**config.mk**
```make
export PLATFORM = ihp-sg13g2
export DESIGN_NAME = byte_unstrip
export DESIGN_NICKNAME = d
export VERILOG_FILES = /design/src/rtl/byte_unstrip.sv
export SDC_FILE = /design/constraint.sdc
export NUM_CORES = 1
export LEC_CHECK = 0
export BUFFER_PORTS_ARGS = -buffer_cell sg13g2_buf_1
export CORE_MARGIN = 20
export CORE_UTILIZATION = 50
export DETAILED_ROUTE_END_ITERATION = 8
export PLACE_DENSITY = 0.73
export SLEW_MARGIN = 20
export SYNTH_ARGS = -nofsm -noshare
export SYNTH_HDL_FRONTEND = slang
export SYNTH_SLANG_ARGS = --single-unit
```
**constraint.sdc**
```tcl
create_clock -name CLK -period 5.1 [get_ports CLK]
set_input_delay 0.765 -clock CLK [delete_from_list [all_inputs] [get_ports CLK]]
set_output_delay 0.765 -clock CLK [all_outputs]
set_load 0.05 [all_outputs]
```
**src/rtl/byte_unstrip.sv**
```systemverilog
// byte_unstrip: collects 4-lane symbol words in a small FIFO and re-serializes them lane 0 first,
// collapsing replicated ordered sets to one symbol. Define BYTE_UNSTRIP_SKP_DROP_EN to discard SKP sets.
module byte_unstrip #(
  parameter int DEPTH     = 2,
  parameter int ERR_CNT_W = 8
) (
  input  logic                 CLK,
  input  logic                 RESET,
  input  logic                 IN_VALID,
  output logic                 IN_READY,
  input  logic [7:0]           LANE0,
  input  logic [7:0]           LANE1,
  input  logic [7:0]           LANE2,
  input  logic [7:0]           LANE3,
  input  logic                 DK_0,
  input  logic                 DK_1,
  input  logic                 DK_2,
  input  logic                 DK_3,
  output logic                 OUT_VALID,
  output logic [7:0]           D,
  output logic                 DK,
  output logic                 ERROR_LANE,
  output logic [ERR_CNT_W-1:0] ERR_CNT
);

  localparam int AW = $clog2(DEPTH);
  localparam int CW = AW + 1;

  localparam logic [7:0] K_COM = 8'hBC;
  localparam logic [7:0] K_SKP = 8'h1C;
  localparam logic [7:0] K_IDL = 8'h7C;
  localparam logic [7:0] K_FTS = 8'h3C;

`ifdef BYTE_UNSTRIP_SKP_DROP_EN
  localparam bit SKP_DROP_EN = 1'b1;
`else
  localparam bit SKP_DROP_EN = 1'b0;
`endif

  typedef enum logic [2:0] {
    S_IDLE,
    S_L0,
    S_L1,
    S_L2,
    S_L3,
    S_OS
  } state_t;

  // Word layout: [35:32] = DK_3..DK_0, [31:0] = LANE3..LANE0.
  function automatic logic is_os_sym(input logic [7:0] b);
    return (b == K_COM) || (b == K_SKP) || (b == K_IDL) || (b == K_FTS);
  endfunction

  function automatic logic is_os_word(input logic [35:0] w);
    return (&w[35:32]) &&
           (w[15:8] == w[7:0]) && (w[23:16] == w[7:0]) && (w[31:24] == w[7:0]) &&
           is_os_sym(w[7:0]);
  endfunction

  function automatic logic is_bad_word(input logic [35:0] w);
    logic any_k;
    any_k = 1'b0;
    for (int k = 0; k < 4; k++) begin
      any_k = any_k | (w[32+k] & is_os_sym(w[8*k +: 8]));
    end
    return any_k && !is_os_word(w);
  endfunction

  function automatic logic is_drop_word(input logic [35:0] w);
    return SKP_DROP_EN && is_os_word(w) && (w[7:0] == K_SKP);
  endfunction

  logic [35:0]   r_mem [DEPTH];
  logic [AW-1:0] r_wr_ptr;
  logic [AW-1:0] r_rd_ptr;
  logic [CW-1:0] r_count;
  state_t        r_state;

  state_t        w_state_nx;
  logic          w_push;
  logic          w_pop;
  logic          w_empty;
  logic          w_has_after;
  logic [35:0]   w_in_word;
  logic [35:0]   w_head;
  logic [35:0]   w_after;
  logic [35:0]   w_cand;
  logic          w_cand_vld;
  logic          w_load;
  logic          w_ov_nx;
  logic [7:0]    w_d_nx;
  logic          w_dk_nx;
  logic          w_err_nx;

  assign w_in_word   = {DK_3, DK_2, DK_1, DK_0, LANE3, LANE2, LANE1, LANE0};
  assign IN_READY    = (r_count != CW'(DEPTH));
  assign w_push      = IN_VALID & IN_READY;
  assign w_empty     = (r_count == '0);
  assign w_has_after = (r_count >= CW'(2));
  assign w_head      = r_mem[r_rd_ptr];
  assign w_after     = r_mem[r_rd_ptr + AW'(1)];

  // NOTE: the word storage carries no reset; validity is tracked by the count, so clearing it buys nothing.
  always_ff @(posedge CLK) begin
    if (w_push) begin
      r_mem[r_wr_ptr] <= w_in_word;
    end
  end

  // NOTE: all sequential state uses non-blocking assignments so every flop samples pre-edge values.
  always_ff @(posedge CLK or posedge RESET) begin
    if (RESET) begin
      r_wr_ptr <= '0;
      r_rd_ptr <= '0;
      r_count  <= '0;
    end else begin
      if (w_push) r_wr_ptr <= r_wr_ptr + AW'(1);
      if (w_pop)  r_rd_ptr <= r_rd_ptr + AW'(1);
      r_count <= r_count + CW'(w_push) - CW'(w_pop);
    end
  end

  // Outputs are registered: the next-state logic computes what the coming state will display.
  // NOTE: every combinational output gets a default first so no path leaves it unassigned (no latches).
  always_comb begin
    w_state_nx = r_state;
    w_pop      = 1'b0;
    w_cand     = w_head;
    w_cand_vld = 1'b0;
    w_load     = 1'b0;
    w_ov_nx    = 1'b0;
    w_d_nx     = 8'h00;
    w_dk_nx    = 1'b0;
    w_err_nx   = 1'b0;

    case (r_state)
      S_IDLE: begin
        w_load     = 1'b1;
        w_cand     = w_head;
        w_cand_vld = !w_empty;
        if (!w_empty && is_drop_word(w_head)) begin
          w_pop      = 1'b1;
          w_cand     = w_after;
          w_cand_vld = w_has_after;
        end
      end
      S_L0: begin
        w_state_nx = S_L1;
        w_ov_nx    = 1'b1;
        w_d_nx     = w_head[15:8];
        w_dk_nx    = w_head[33];
      end
      S_L1: begin
        w_state_nx = S_L2;
        w_ov_nx    = 1'b1;
        w_d_nx     = w_head[23:16];
        w_dk_nx    = w_head[34];
      end
      S_L2: begin
        w_state_nx = S_L3;
        w_ov_nx    = 1'b1;
        w_d_nx     = w_head[31:24];
        w_dk_nx    = w_head[35];
      end
      S_L3, S_OS: begin
        // Head retires now; the word behind it starts without a bubble when already buffered.
        w_pop      = 1'b1;
        w_load     = 1'b1;
        w_cand     = w_after;
        w_cand_vld = w_has_after;
      end
      default: w_state_nx = S_IDLE;
    endcase

    if (w_load) begin
      w_state_nx = S_IDLE;
      if (w_cand_vld && !is_drop_word(w_cand)) begin
        w_ov_nx = 1'b1;
        w_d_nx  = w_cand[7:0];
        if (is_os_word(w_cand)) begin
          w_state_nx = S_OS;
          w_dk_nx    = 1'b1;
        end else begin
          w_state_nx = S_L0;
          w_dk_nx    = w_cand[32];
          w_err_nx   = is_bad_word(w_cand);
        end
      end
    end
  end

  always_ff @(posedge CLK or posedge RESET) begin
    if (RESET) begin
      r_state    <= S_IDLE;
      OUT_VALID  <= 1'b0;
      D          <= 8'h00;
      DK         <= 1'b0;
      ERROR_LANE <= 1'b0;
      ERR_CNT    <= '0;
    end else begin
      r_state    <= w_state_nx;
      OUT_VALID  <= w_ov_nx;
      D          <= w_d_nx;
      DK         <= w_dk_nx;
      ERROR_LANE <= w_err_nx;
      if (w_err_nx && (ERR_CNT != '1)) begin
        ERR_CNT <= ERR_CNT + ERR_CNT_W'(1);
      end
    end
  end

`ifndef SYNTHESIS
  a_count_bound : assert property (@(posedge CLK) disable iff (RESET) r_count <= CW'(DEPTH));
  a_no_underflow : assert property (@(posedge CLK) disable iff (RESET) w_pop |-> !w_empty);
  a_err_with_data : assert property (@(posedge CLK) disable iff (RESET) ERROR_LANE |-> OUT_VALID);
`endif

endmodule
```
# Yosys cells after proc, flatten, opt, wreduce, memory -nomap -nowiden
# Memories as Yosys holds them, arrays and structs flattened.
# Cells that the tools add are included.
[word_totals] mem_bits_rw=72 ff_bits=26 memories=1 elab_cells=100
[op_classes] n_eq_ne=27 muxes=23 addsub=5 reduce_logical=26 magnitude_cmp=1 n_bitwise=8
[memory_table] memory="r_mem" depth=2 word_bits=36 read_ports=2 rd_ports_with_merged_regs=0 write_ports=1 line_no="73" text="logic [35:0] r_mem [DEPTH];"
[op_table] operator="$mux W36" n=1
[op_table] operator="$eq A8 B5 Y1 const B" n=4
[op_table] operator="$eq A8 B6 Y1 const B" n=4
[op_table] operator="$eq A8 B7 Y1 const B" n=4
[op_table] operator="$eq A8 B8 Y1 const B" n=4
[op_table] operator="$eq A8 B8 Y1" n=3
[op_table] operator="$pmux W8 S3" n=1
[op_table] operator="$mux W8" n=2
[op_table] operator="$mux W1" n=13
[op_table] operator="$logic_or A1 B1 Y1" n=12
[op_table] operator="$pmux W3 S4" n=1
[op_table] operator="$mux W3" n=3
[op_table] operator="$add A8 B1 Y8 const B" n=1
[op_table] operator="$ne A8 B8 Y1 const B" n=1
[op_table] operator="$eq A3 B2 Y1 const B" n=2
[op_table] operator="$eq A3 B3 Y1 const B" n=2
[op_table] operator="$logic_and A1 B1 Y1" n=6
[op_table] operator="$reduce_or A3 Y1" n=2
[op_table] operator="$and A1 B1 Y1" n=5
[op_table] operator="$reduce_and A4 Y1" n=1
[op_table] operator="$eq A3 B1 Y1 const B" n=1
[op_table] operator="$logic_not A3 Y1" n=1
[op_table] operator="$or A1 B1 Y1" n=3
[op_table] operator="$pmux W1 S3" n=1
[op_table] operator="10 further kinds" n=12

# Longest topological paths before layout
# Gate-level depths: netlist of run 1.
[logic_depth] word_depth=16 depth_mapped=11 mapped_depth_nobuf=8

# Worst setup path before layout of run 1
# No wires, ideal clock.
[synth_timing] kind="register -> register" start="reg r_state[2]" end="reg ERR_CNT[4]" synth_period_minus_slack_ns=1.625 required_time_ns=4.970 setup_slack_ns=3.475 setup_ns=0.130 path_stages_with_launch=11 t_arrival_ns=1.496 cell_sequence="dfrbpq_1 buf_16 nor2b_2 xnor2_1 buf_8 nand4_1 a221oi_1 o21ai_1 buf_2 nor4_1 xor2_1"
[synth_via] elab_chain_cells=16 word_cells_on_any_way=57 cone_classes="eq/ne: 21; mux: 6; bitwise: 7; reduce/logical: 23"
[synth_rtl] element="from (decl)" line_no="77" text="state_t r_state;"
[synth_rtl] element="from (signal assigned)" line_no="201" text="r_state <= w_state_nx;"
[synth_rtl] element="$eq A3 B3 Y1" line_no="136" text="case (r_state)"
[synth_rtl] element="$reduce_or A2 Y1" line_no="136"
[synth_rtl] element="$mux W36" line_no="136"
[synth_rtl] element="$eq A8 B8 Y1 or $eq A8 B5 Y1 (tied branches)" line_no="51" text="return (b == K_COM) || (b == K_SKP) || (b == K_IDL) || (b == K_FTS);"
[synth_rtl] element="$logic_or A1 B1 Y1 (3 in series)" line_no="51"
[synth_rtl] element="$and A1 B1 Y1" line_no="64" text="any_k = any_k | (w[32+k] & is_os_sym(w[8*k +: 8]));"
[synth_rtl] element="$or A1 B1 Y1 (3 in series)" line_no="64"
[synth_rtl] element="$logic_and A1 B1 Y1" line_no="66" text="return any_k && !is_os_word(w);"
[synth_rtl] element="$mux W1" line_no="180" text="if (is_os_word(w_cand)) begin"
[synth_rtl] element="$mux W1" line_no="177" text="if (w_cand_vld && !is_drop_word(w_cand)) begin"
[synth_rtl] element="$mux W1 (*)" line_no="175" text="if (w_load) begin"
[synth_rtl] element="$logic_and A1 B1 Y1 (*)" line_no="206" text="if (w_err_nx && (ERR_CNT != '1)) begin"
[synth_rtl] element="to (signal assigned)" line_no="207" text="ERR_CNT <= ERR_CNT + ERR_CNT_W'(1);"
[synth_rtl] element="to (decl)" line_no="23" text="output logic [ERR_CNT_W-1:0] ERR_CNT"
# Every way passes the cells marked *; elsewhere a longest branch is shown, timed or not.
# A chain may end at the register's enable or synchronous reset.

# Worst setup path in the final report of run 1
[layout_timing] start="reg r_state[2]" end="reg ERR_CNT[1]"
# The elaborated chain is that of the path after synthesis.

==> impl_metrics.yaml, run 1 <==
power_and_ir_drop:
  leakagePower_nw: 511.8
  powerDensity_nw_per_um2: 323.3
  irDropWorstVdd_uv: 15970
detailed_routing:
  via_per_inst: 6.210
  wl_metal2_mm: 9.535
  routed-wl-metal4_um: 806
  via_count: 4111
  drcViolationCount: 0
  wire_per_inst_um: 28.26
  drt_iter0_markers: 290
  routed_wl_mm: 18.71
  dr_wl_metal3_mm: 8.338
  drt_pre_antenna_iters: 5
  ant_nets: 0
logic_synthesis:
  synth_most_common_cell: "dfrbpq_1"
  ys_types: 34
  synth_warnings: 1
  seq_area_frac_synth_pct: 50.70
  synth_top_cell_area_share_pct: 50.70
  synthFlopType: "dfrbpq_1"
  ys_ff_latch: 98
  yosysTopAreaCell: "dfrbpq_1"
  syn_area_per_cell_sq_um: 18.68
  synth_common_cells: "98 x dfrbpq_1, 87 x mux2_1, 40 x o21ai_1, 38 x nand2_1, 27 x buf_1"
  synth_area_sq_um: 9469
  synthCells: 507
  yosys-top-cells-area: "dfrbpq_1 51%, mux2_1 17%, o21ai_1 3.8%"
layout:
  area_growth_pct: 13.59
  fillers: 980
  fin_cells: 662
  layout.area.seq_sq_um: 4801
  drive_gt1_share_pct: 3.323
  nNetsFinal: 689
  multi_input_area_sq_um: 4215
  antenna_cells: 0
clocking:
  cts_hold_buf: 0
  clk_pin_slew_worst_paths_ns: 0.04
  postCtsSetupBuffers: 0
  root_buffer: "buf_4"
  htreeDepth: 4
  cts.sinks: 98
  cts_tree: "built"
  clk_latency_ns: 0.34
  cts_resized: 0
  cts-buffers-inserted: 17
  clock_path_buffers: 2
global_route:
  overflow: 0
  antenna_found_initial: 0
  grt_max_degree: 17
  grt_pass1_wl_mm: 28.73
  first_global_vias: 4163
  grt_usage_pct: 8.130
floorplan:
  die_w_um: 177.6
  die_y_um: 177.6
  die_area_sq_um: 31550
  coreArea_sq_um: 18160
  pin_count: 59
  tap_cells: 0
  rows: 35
  initial_core_util_pct: 52.14
sta:
  period_needed_ns: 2.112
  setup_violations: 0
  drv_fanout: 1
  worst_slew_pin_slew_ns: 0.5043
  timing.slew.headroom_pct: 79.89
  fin_crit_sh_pct: 41.40
  clock.fmax_mhz: 473.6
  finalClockSkew_ns: 0.01095
  fin_tns_setup_ns: 0
  slew_viol_final: 0
  rsz0062_at_grt: "no"
  hold_violations: 0
critical_path:
  reg2reg_slack_ns: 2.99
  r2r_cells: 8
  cp.arrival_ns: 2.33
  cp_slowest_cell: "xnor2_1"
  required_ns: 5.32
  worstSetupPathType: "reg -> reg"
  r2r_start: "r_state[2]"
  worst_setup_path_end_kind: "flip-flop"
  r2r-end: "ERR_CNT[1]"
  start_kind: "flip-flop"
  crit_path_max_incr_delay_ns: 0.34
  crit_path_max_fanout: 8
  path_cells: "nor2b_2, xnor2_1, buf_1, nand4_1, a221oi_1, o21ai_1, nor3_1, xor2_1"
  cpLargestDelayFamily: "simple AND/OR/NAND/NOR gates"
  crit_buf_inv: 1
placement:
  place_congestion: 0.4984
  portBuffers: 58
  dpl.cell_count: 631
  post-dp-hpwl_mm: 14.90
hold_path:
  holdCritStartpoint: "ERR_CNT[5]"
  worstHoldEndpoint: "ERR_CNT[5]"
  hold_path_class: "reg -> reg"
  holdPathStages: 1
run_status:
  violations: "fanout limit"
  status: "finished with violations"
flow_run:
  maxCapViolCount: 0
-- final cells by class --
type / instances / area share [%]
sequential: 98 / 44.64
multi-input combinational: 353 / 39.19
timing repair buffer: 86 / 5.803
tie: 72 / 4.858
clock buffer: 17 / 3.644
inverter: 22 / 1.164
clock inverter: 14 / 0.7085
-- stage by stage --
stage / area (sq um) / setup WS (ns) / utilization (%) / hold WS, ns / total power [mW]
6_report: 10760 / 2.988 / 59.22 / 0.2991 / 3.478
3_3_place_gp: 10290 / 2.705 / 56.64 / 0.2755 / 2.998
5_1_grt: 10760 / 2.848 / 59.22 / 0.3086 / 3.648
3_5_place_dp: 10290 / 2.667 / 56.64 / 0.2875 / 3.029
2_1_floorplan: 9985 / 3.475 / - / 0.2711 / 2.728
4_1_cts: 10760 / 3.017 / 59.22 / 0.2988 / 3.477
-- cell usage in the layout (no fill, tap or decap), drive strengths merged --
master and count:
buf 103, dfrbpq 98, mux2 87, tiehi 72
o21ai 40, nand2 38, inv 36, nand2b 21
a22oi 18, a21oi 15, nor2 14, nor2b 14
nand3 13, nor3 13, a221oi 12, nor4 12
a21o 10, or2 10, nand4 9, xnor2 7
xor2 7, and3 4, and2 4, and4 3
or3 1, or4 1
-- worst reg2reg max path, delay by kind of cell (launching register included) --
kind,cells,stage delay [ns]
buffers and inverters,1,0.29
XOR/XNOR,2,0.48
flip-flops,1,0.20
AO/OA/AOI/OAI,2,0.45
AND/OR/NAND/NOR,3,0.58
-- sequential cells by signal, indices dropped and copies added, names as in the netlist, 2 cells and up --
signal   count
D            8
r_count      2
ERR_CNT      8
r_mem       72
r_state      3
-- cells by family (layout without fill, tap and decap cells) --
logic type,Yosys count,after routing,share of synthesized area [%]
AOI/OAI and AO/OA,95,95,10.51
other,1,72,0.07665
xor gates and xnor gates,14,14,2.146
muxes,87,87,16.67
DFF,98,98,50.70
and+or+nand+nor,157,157,15.18
buffers and inverters,55,139,4.714
-- layer usage --
layer	global-route usage [%]	vias to the layer above	share of wire [%]
Metal2	19.99	1843	51
Metal5	0	-	0.15
Metal3	13.17	154	45
Metal4	0.1593	6	4.3
Metal1	-	2108	-
-- worst max path at each step --
| stage | endpoint | from | cells past startpoint | slack (ns) |
|---|---|---|---|---|
| final | ERR_CNT[1] | r_state[2] | 8 | 2.99 |
| after global routing | ERR_CNT[1] | r_state[2] | 8 | 2.85 |
| after CTS | r_mem[0][11] | IN_VALID | 7 | 3.02 |
| after detailed placement | r_mem[0][11] | IN_VALID | 7 | 2.67 |
| after global placement | r_mem[0][35] | IN_VALID | 7 | 2.70 |
| after floorplan | ERR_CNT[4] | r_state[2] | 10 | 3.47 |
-- report_power, final --
part / internal [mW] / switching [mW] / total (mW)
Clock: 0.245 / 0.196 / 0.442
Combinational: 0.558 / 0.587 / 1.14
Sequential: 1.56 / 0.329 / 1.89
Note: power is estimated with default switching activity, not from simulation.
==> run 2, diff against run 1 <==
PLACE_DENSITY = 0.76   (was 0.73)
clock period = 1.73 ns   (was 5.1 ns; I/O delays follow)
==> run 2 against run 1 <==
Effect of this change: the run still ends with fanout limit unresolved; first-iteration DRC count grew 5.9%; non-clock buffer count grew 10; via count grew 5.2%; register-to-register slack lost 2.9 ns; cell area grew 1.1%; worst hold slack lost 0.20 ns; critical endpoint is now ERR_CNT[2]; highest routed layer unchanged.
==> impl_metrics.yaml, run 2 (same netlist as run 1, synthesis figures left out) <==
power_and_ir_drop:
  powerDensity_nw_per_um2: 959.8
  report.power.total_mw: 10.44
  irDropWorstVdd_uv: 12480
  leakagePower_nw: 509.6
critical_path:
  cp.arrival_ns: 1.86
  start_kind: "flip-flop"
  crit_path_max_incr_delay_ns: 0.22
  worstSetupPathType: "reg -> reg"
  cp_slowest_cell: "a221oi_1"
  required_ns: 1.93
  reg2reg_slack_ns: 0.07
  crit_path_max_fanout: 6
  cpLargestDelayFamily: "simple AND/OR/NAND/NOR gates"
  path_cells: "nor2b_2, xnor2_1, buf_8, nand4_1, a221oi_1, o21ai_1, nor3_1, xor2_1"
  crit_buf_inv: 1
  worst_setup_path_end_kind: "flip-flop"
global_route:
  first_global_vias: 4210
  antenna_found_initial: 0
  overflow: 0
  grt_max_degree: 17
  grt_pass1_wl_mm: 29.71
  grt_usage_pct: 8.386
floorplan:
  coreArea_sq_um: 18160
  die_area_sq_um: 31550
  die_w_um: 177.6
  pin_count: 59
  tap_cells: 0
  rows: 35
  initial_core_util_pct: 52.14
  die_y_um: 177.6
sta:
  fin_hold_ws_ns: 0.1021
  fin_crit_sh_pct: 95.86
  drv_fanout: 1
  worst_slew_pin_slew_ns: 0.4553
  rsz0062_at_grt: "no"
  fin_tns_setup_ns: 0
  timing.slew.headroom_pct: 81.84
  setup_violations: 0
  hold_violations: 0
  slew_viol_final: 0
  period_needed_ns: 1.658
  clock.fmax_mhz: 603.0
  finalClockSkew_ns: 0.002553
placement:
  place_congestion: 0.4921
  dpl.cell_count: 640
  post-dp-hpwl_mm: 15.39
  portBuffers: 58
clocking:
  htreeDepth: 4
  cts.sinks: 98
  clk_latency_ns: 0.33
  cts_hold_buf: 0
  cts_tree: "built"
  clk_pin_slew_worst_paths_ns: 0.04
  root_buffer: "buf_4"
  cts-buffers-inserted: 17
  clock_path_buffers: 2
detailed_routing:
  drt_pre_antenna_iters: 4
  via_count: 4326
  routed_wl_mm: 19.69
  via_per_inst: 6.438
  ant_nets: 0
  drcViolationCount: 0
  drt_iter0_markers: 307
  wire_per_inst_um: 29.30
layout:
  fin_cells: 672
  drive_gt1_share_pct: 3.869
  largest_register_ffs: 72
  nNetsFinal: 699
  antenna_cells: 0
  top_register: "r_mem"
  top_regs: "r_mem x72, D x8, ERR_CNT x8"
  fillers: 961
  area_growth_pct: 14.83
  final_common_cell: "dfrbpq_1"
  mostFrequentLayoutCells: "98 x dfrbpq_1, 93 x buf_1, 87 x mux2_1, 72 x tiehi, 40 x o21ai_1"
run_status:
  status: "finished with violations"
  violations: "fanout limit"
flow_run:
  maxCapViolCount: 0
hold_path:
  hold_path_class: "in -> reg"
-- run 2: cell types whose count changed in the layout (fill, tap and decap cells not counted), sizes merged --
cell  previous run  this run
buf            103       113
-- run 2: metal layers --
layer | share of wire (%) | wire [um] | GRT usage [%] | vias up
Metal5 | 0.21 | 41 | 0 | -
Metal4 | 6.2 | 1213 | 0.4056 | 7
Metal3 | 45 | 8882 | 13.40 | 170
Metal1 | - | - | - | 2127
Metal2 | 49 | 9551 | 20.61 | 2022
-- run 2: report_power, final --
part           switching (mW)  internal, mW
registers               0.971          4.60
clock network           0.590         0.722
logic                    1.84          1.71
total                    3.40          7.04
-- run 2: repair_timing --
| action | in CTS | in global routing |
|---|---|---|
| setup endpoints to repair | 4 | 8 |
| pin swaps | 1 | 1 |
| resized for setup | 1 | 1 |
| setup buffers | 1 | 0 |
-- run 2: final timing paths --
kind / end / startpoint / cells past startpoint
worst max-delay path: ERR_CNT[2] / r_state[2] / 8
worst min-delay path: r_mem[0][19] / LANE2[3] / 3
worst max register to register: ERR_CNT[2] / r_state[2] / 8
worst min register to register: r_wr_ptr / r_wr_ptr / 1
max in group asynchronous: D[6] / RESET / 3
min in group asynchronous: r_count[1] / RESET / 2
-- run 2: worst register-to-register path, stage by stage, from the launching register on --
cell	delay [ns]
dfrbpq_1	0.20
nor2b_2	0.17
xnor2_1	0.15
buf_8	0.12
nand4_1	0.12
a221oi_1	0.22
o21ai_1	0.22
nor3_1	0.18
xor2_1	0.15
-- run 2: per-stage QoR --
step	area (sq um)	setup WS, ns	utilization, %
finish	10870	0.07158	59.87
global route	10870	0.002413	59.87
CTS	10870	0.05213	59.86
detailed placement	10370	-0.005148	57.09
global placement	10370	0.08486	57.09
floorplan	9985	0.1046	-
-- run 2: final cells by class --
type / count / area, sq um / share of cell area, %
tie: 72 / 522.5 / 4.806
multi-input combinational: 353 / 4226 / 38.86
inverter: 22 / 125.2 / 1.151
sequential: 98 / 4801 / 44.15
timing repair buffer: 96 / 731.2 / 6.725
clock inverter: 14 / 76.20 / 0.7008
clock buffer: 17 / 391.9 / 3.604
==> run 3, diff against run 2 <==
CORE_ASPECT_RATIO = 1.2   (was unset)
PLACE_DENSITY = 0.73   (was 0.76)
RECOVER_POWER = 25   (was unset)
clock period = 1.9 ns   (was 1.73 ns; I/O delays follow)
==> run 3 against run 2 <==
Effect of this change: the flow still finishes with violations (fanout limit); maximum frequency shrank 3.6%; die area grew 0.15%; count of clock-buffer cells in the layout is the same; non-clock buffer count shrank 2; clock skew grew 0.011 ns; first-iteration DRC count shrank 20%; largest cell class unchanged; via count shrank 1.7%; wire length shrank 2.0%.
==> impl_metrics.yaml, run 3 (same netlist as run 1, synthesis figures left out) <==
critical_path:
  cp_slowest_cell: "buf_1"
  start_kind: "flip-flop"
  crit_path_max_incr_delay_ns: 0.20
  required_ns: 2.08
  crit_path_max_fanout: 8
  crit_top_cell: "buf_1"
  r2r_start: "r_state[2]"
  path_cells: "nor2b_2, xnor2_1, buf_1, inv_4, buf_1, nand4_1, and2_1, nor4_2, buf_1, nor3_2, mux2_1"
  worst_setup_path_end_kind: "flip-flop"
  r2r_cells: 11
  cp.arrival_ns: 1.90
  worstSetupPathType: "reg -> reg"
  reg2reg_slack_ns: 0.18
  r2r-end: "ERR_CNT[6]"
floorplan:
  coreArea_sq_um: 18470
  die_area_sq_um: 31590
  die_w_um: 165.6
  pin_count: 59
  tap_cells: 0
  initial_core_util_pct: 51.27
  rows: 39
  die_y_um: 190.8
layout:
  fillers: 963
  fin_cells: 670
  nNetsFinal: 697
  top_regs: "r_mem x72, D x8, ERR_CNT x8"
  multi_input_area_sq_um: 4215
  drive_gt1_share_pct: 3.731
  final_common_cell: "dfrbpq_1"
  antenna_cells: 0
  layout.area.seq_sq_um: 4801
  top_register: "r_mem"
  mostFrequentLayoutCells: "98 x dfrbpq_1, 91 x buf_1, 87 x mux2_1, 72 x tiehi, 40 x o21ai_1"
  area_growth_pct: 18.03
  largest_register_ffs: 72
power_and_ir_drop:
  irDropWorstVdd_uv: 22650
  leakagePower_nw: 519.6
  power.switching_mw: 3.097
  p_sw_share_pct: 30.67
  powerDensity_nw_per_um2: 903.4
  p_seq_share_pct: 50.4
  combinationalPowerShare_pct: 30.9
  clockPowerShare_pct: 18.7
  intPower_mw: 7.000
sta:
  worst_slew_pin_slew_ns: 0.3218
  fin_crit_sh_pct: 90.53
  fin_tns_setup_ns: 0
  slew_viol_final: 0
  drv_fanout: 1
  setup_slack_ns: 0.1800
  setup_violations: 0
  finalClockSkew_ns: 0.01336
  clock.fmax_mhz: 581.4
  hold_violations: 0
  period_needed_ns: 1.720
  timing.slew.headroom_pct: 87.16
  rsz0062_at_grt: "no"
detailed_routing:
  via_per_inst: 6.346
  via_count: 4252
  ant_nets: 0
  wire_per_inst_um: 28.79
  drt_pre_antenna_iters: 4
  drt_iter0_markers: 246
  routed_wl_mm: 19.29
  drcViolationCount: 0
clocking:
  root_buffer: "buf_8"
  clk_pin_slew_worst_paths_ns: 0.03
  clock_path_buffers: 2
  cts_tree: "built"
  cts_hold_buf: 0
  cts_resized: 0
  cts.sinks: 98
  cts-buffers-inserted: 17
  htreeDepth: 4
  clk_latency_ns: 0.30
run_status:
  status: "finished with violations"
  violations: "fanout limit"
flow_run:
  maxCapViolCount: 0
hold_path:
  holdPathStages: 3
  worstHoldEndpoint: "r_mem[0][29]"
  hold_path_class: "in -> reg"
  holdCritStartpoint: "LANE3[5]"
placement:
  place_congestion: 0.5247
  dpl.cell_count: 637
  portBuffers: 58
  dpl_worst_slack_ns: 0.1145
  post-dp-hpwl_mm: 15.38
global_route:
  grt_usage_pct: 8.336
  overflow: 0
  antenna_found_initial: 0
  first_global_vias: 4093
  grt_max_degree: 17
  grt_pass1_wl_mm: 29.48
run 3: cell types whose count changed in the layout (fill, tap and decap cells not counted), sizes merged:
cell,delta
buf,-2
run 3: final cells by class:
cell class / count / area share [%]
Multi-Input combinational cell: 353 / 37.71
Sequential cell: 98 / 42.95
Clock buffer: 17 / 6.705
Inverter: 22 / 1.120
Clock inverter: 14 / 0.6818
Timing Repair Buffer: 94 / 6.153
Tie cell: 72 / 4.675
run 3: power groups by stage:
| stage | clock network (mW) | logic (mW) | registers (mW) |
|---|---|---|---|
| after floorplan | 0 | 2.45 | 4.87 |
| after global routing | 2.00 | 3.40 | 5.20 |
| after detailed placement | 0 | 3.08 | 5.10 |
| after CTS | 1.93 | 3.10 | 5.08 |
| final | 1.89 | 3.12 | 5.08 |
| after global placement | 0 | 3.01 | 5.07 |
run 3: how the worst max path moves through the flow:
stage / start / end / cells after the start
after floorplan: r_state[2] / ERR_CNT[4] / 10
after global placement: r_state[2] / ERR_CNT[4] / 9
after detailed placement: r_state[2] / ERR_CNT[4] / 9
after CTS: r_state[2] / ERR_CNT[6] / 9
after global routing: r_state[2] / ERR_CNT[6] / 11
final: r_state[2] / ERR_CNT[6] / 11
run 3: per-stage QoR:
stage	util (%)	area (sq um)	hold slack, ns	total power [mW]
global route	60.52	11180	0.1268	10.61
global placement	55.97	10340	0.2756	8.077
detailed placement	55.97	10340	0.2852	8.183
floorplan	-	9985	0.2711	7.323
finish	60.52	11180	0.1559	10.10
CTS	60.44	11160	0.1242	10.11
run 3: worst max-delay path: cells and delay by family, from the launching register on:
family | cells | cell delay [ns]
AND/OR/NAND/NOR | 5 | 0.61
buffers and inverters | 4 | 0.55
XOR/XNOR | 1 | 0.11
flip-flops | 1 | 0.19
multiplexers | 1 | 0.14
run 3: what timing repair did:
item,in CTS,in global routing
endpoints found under the hold margin,0,0
setup buffers,0,2
setup endpoints to repair,0,7
run 3: per-layer routing:
metal	wire length, um	up-vias	GRT usage (%)
Metal2	9888	1915	22.06
Metal1	-	2133	-
Metal5	51	-	0
Metal3	8204	198	12.39
Metal4	1144	6	0.1738
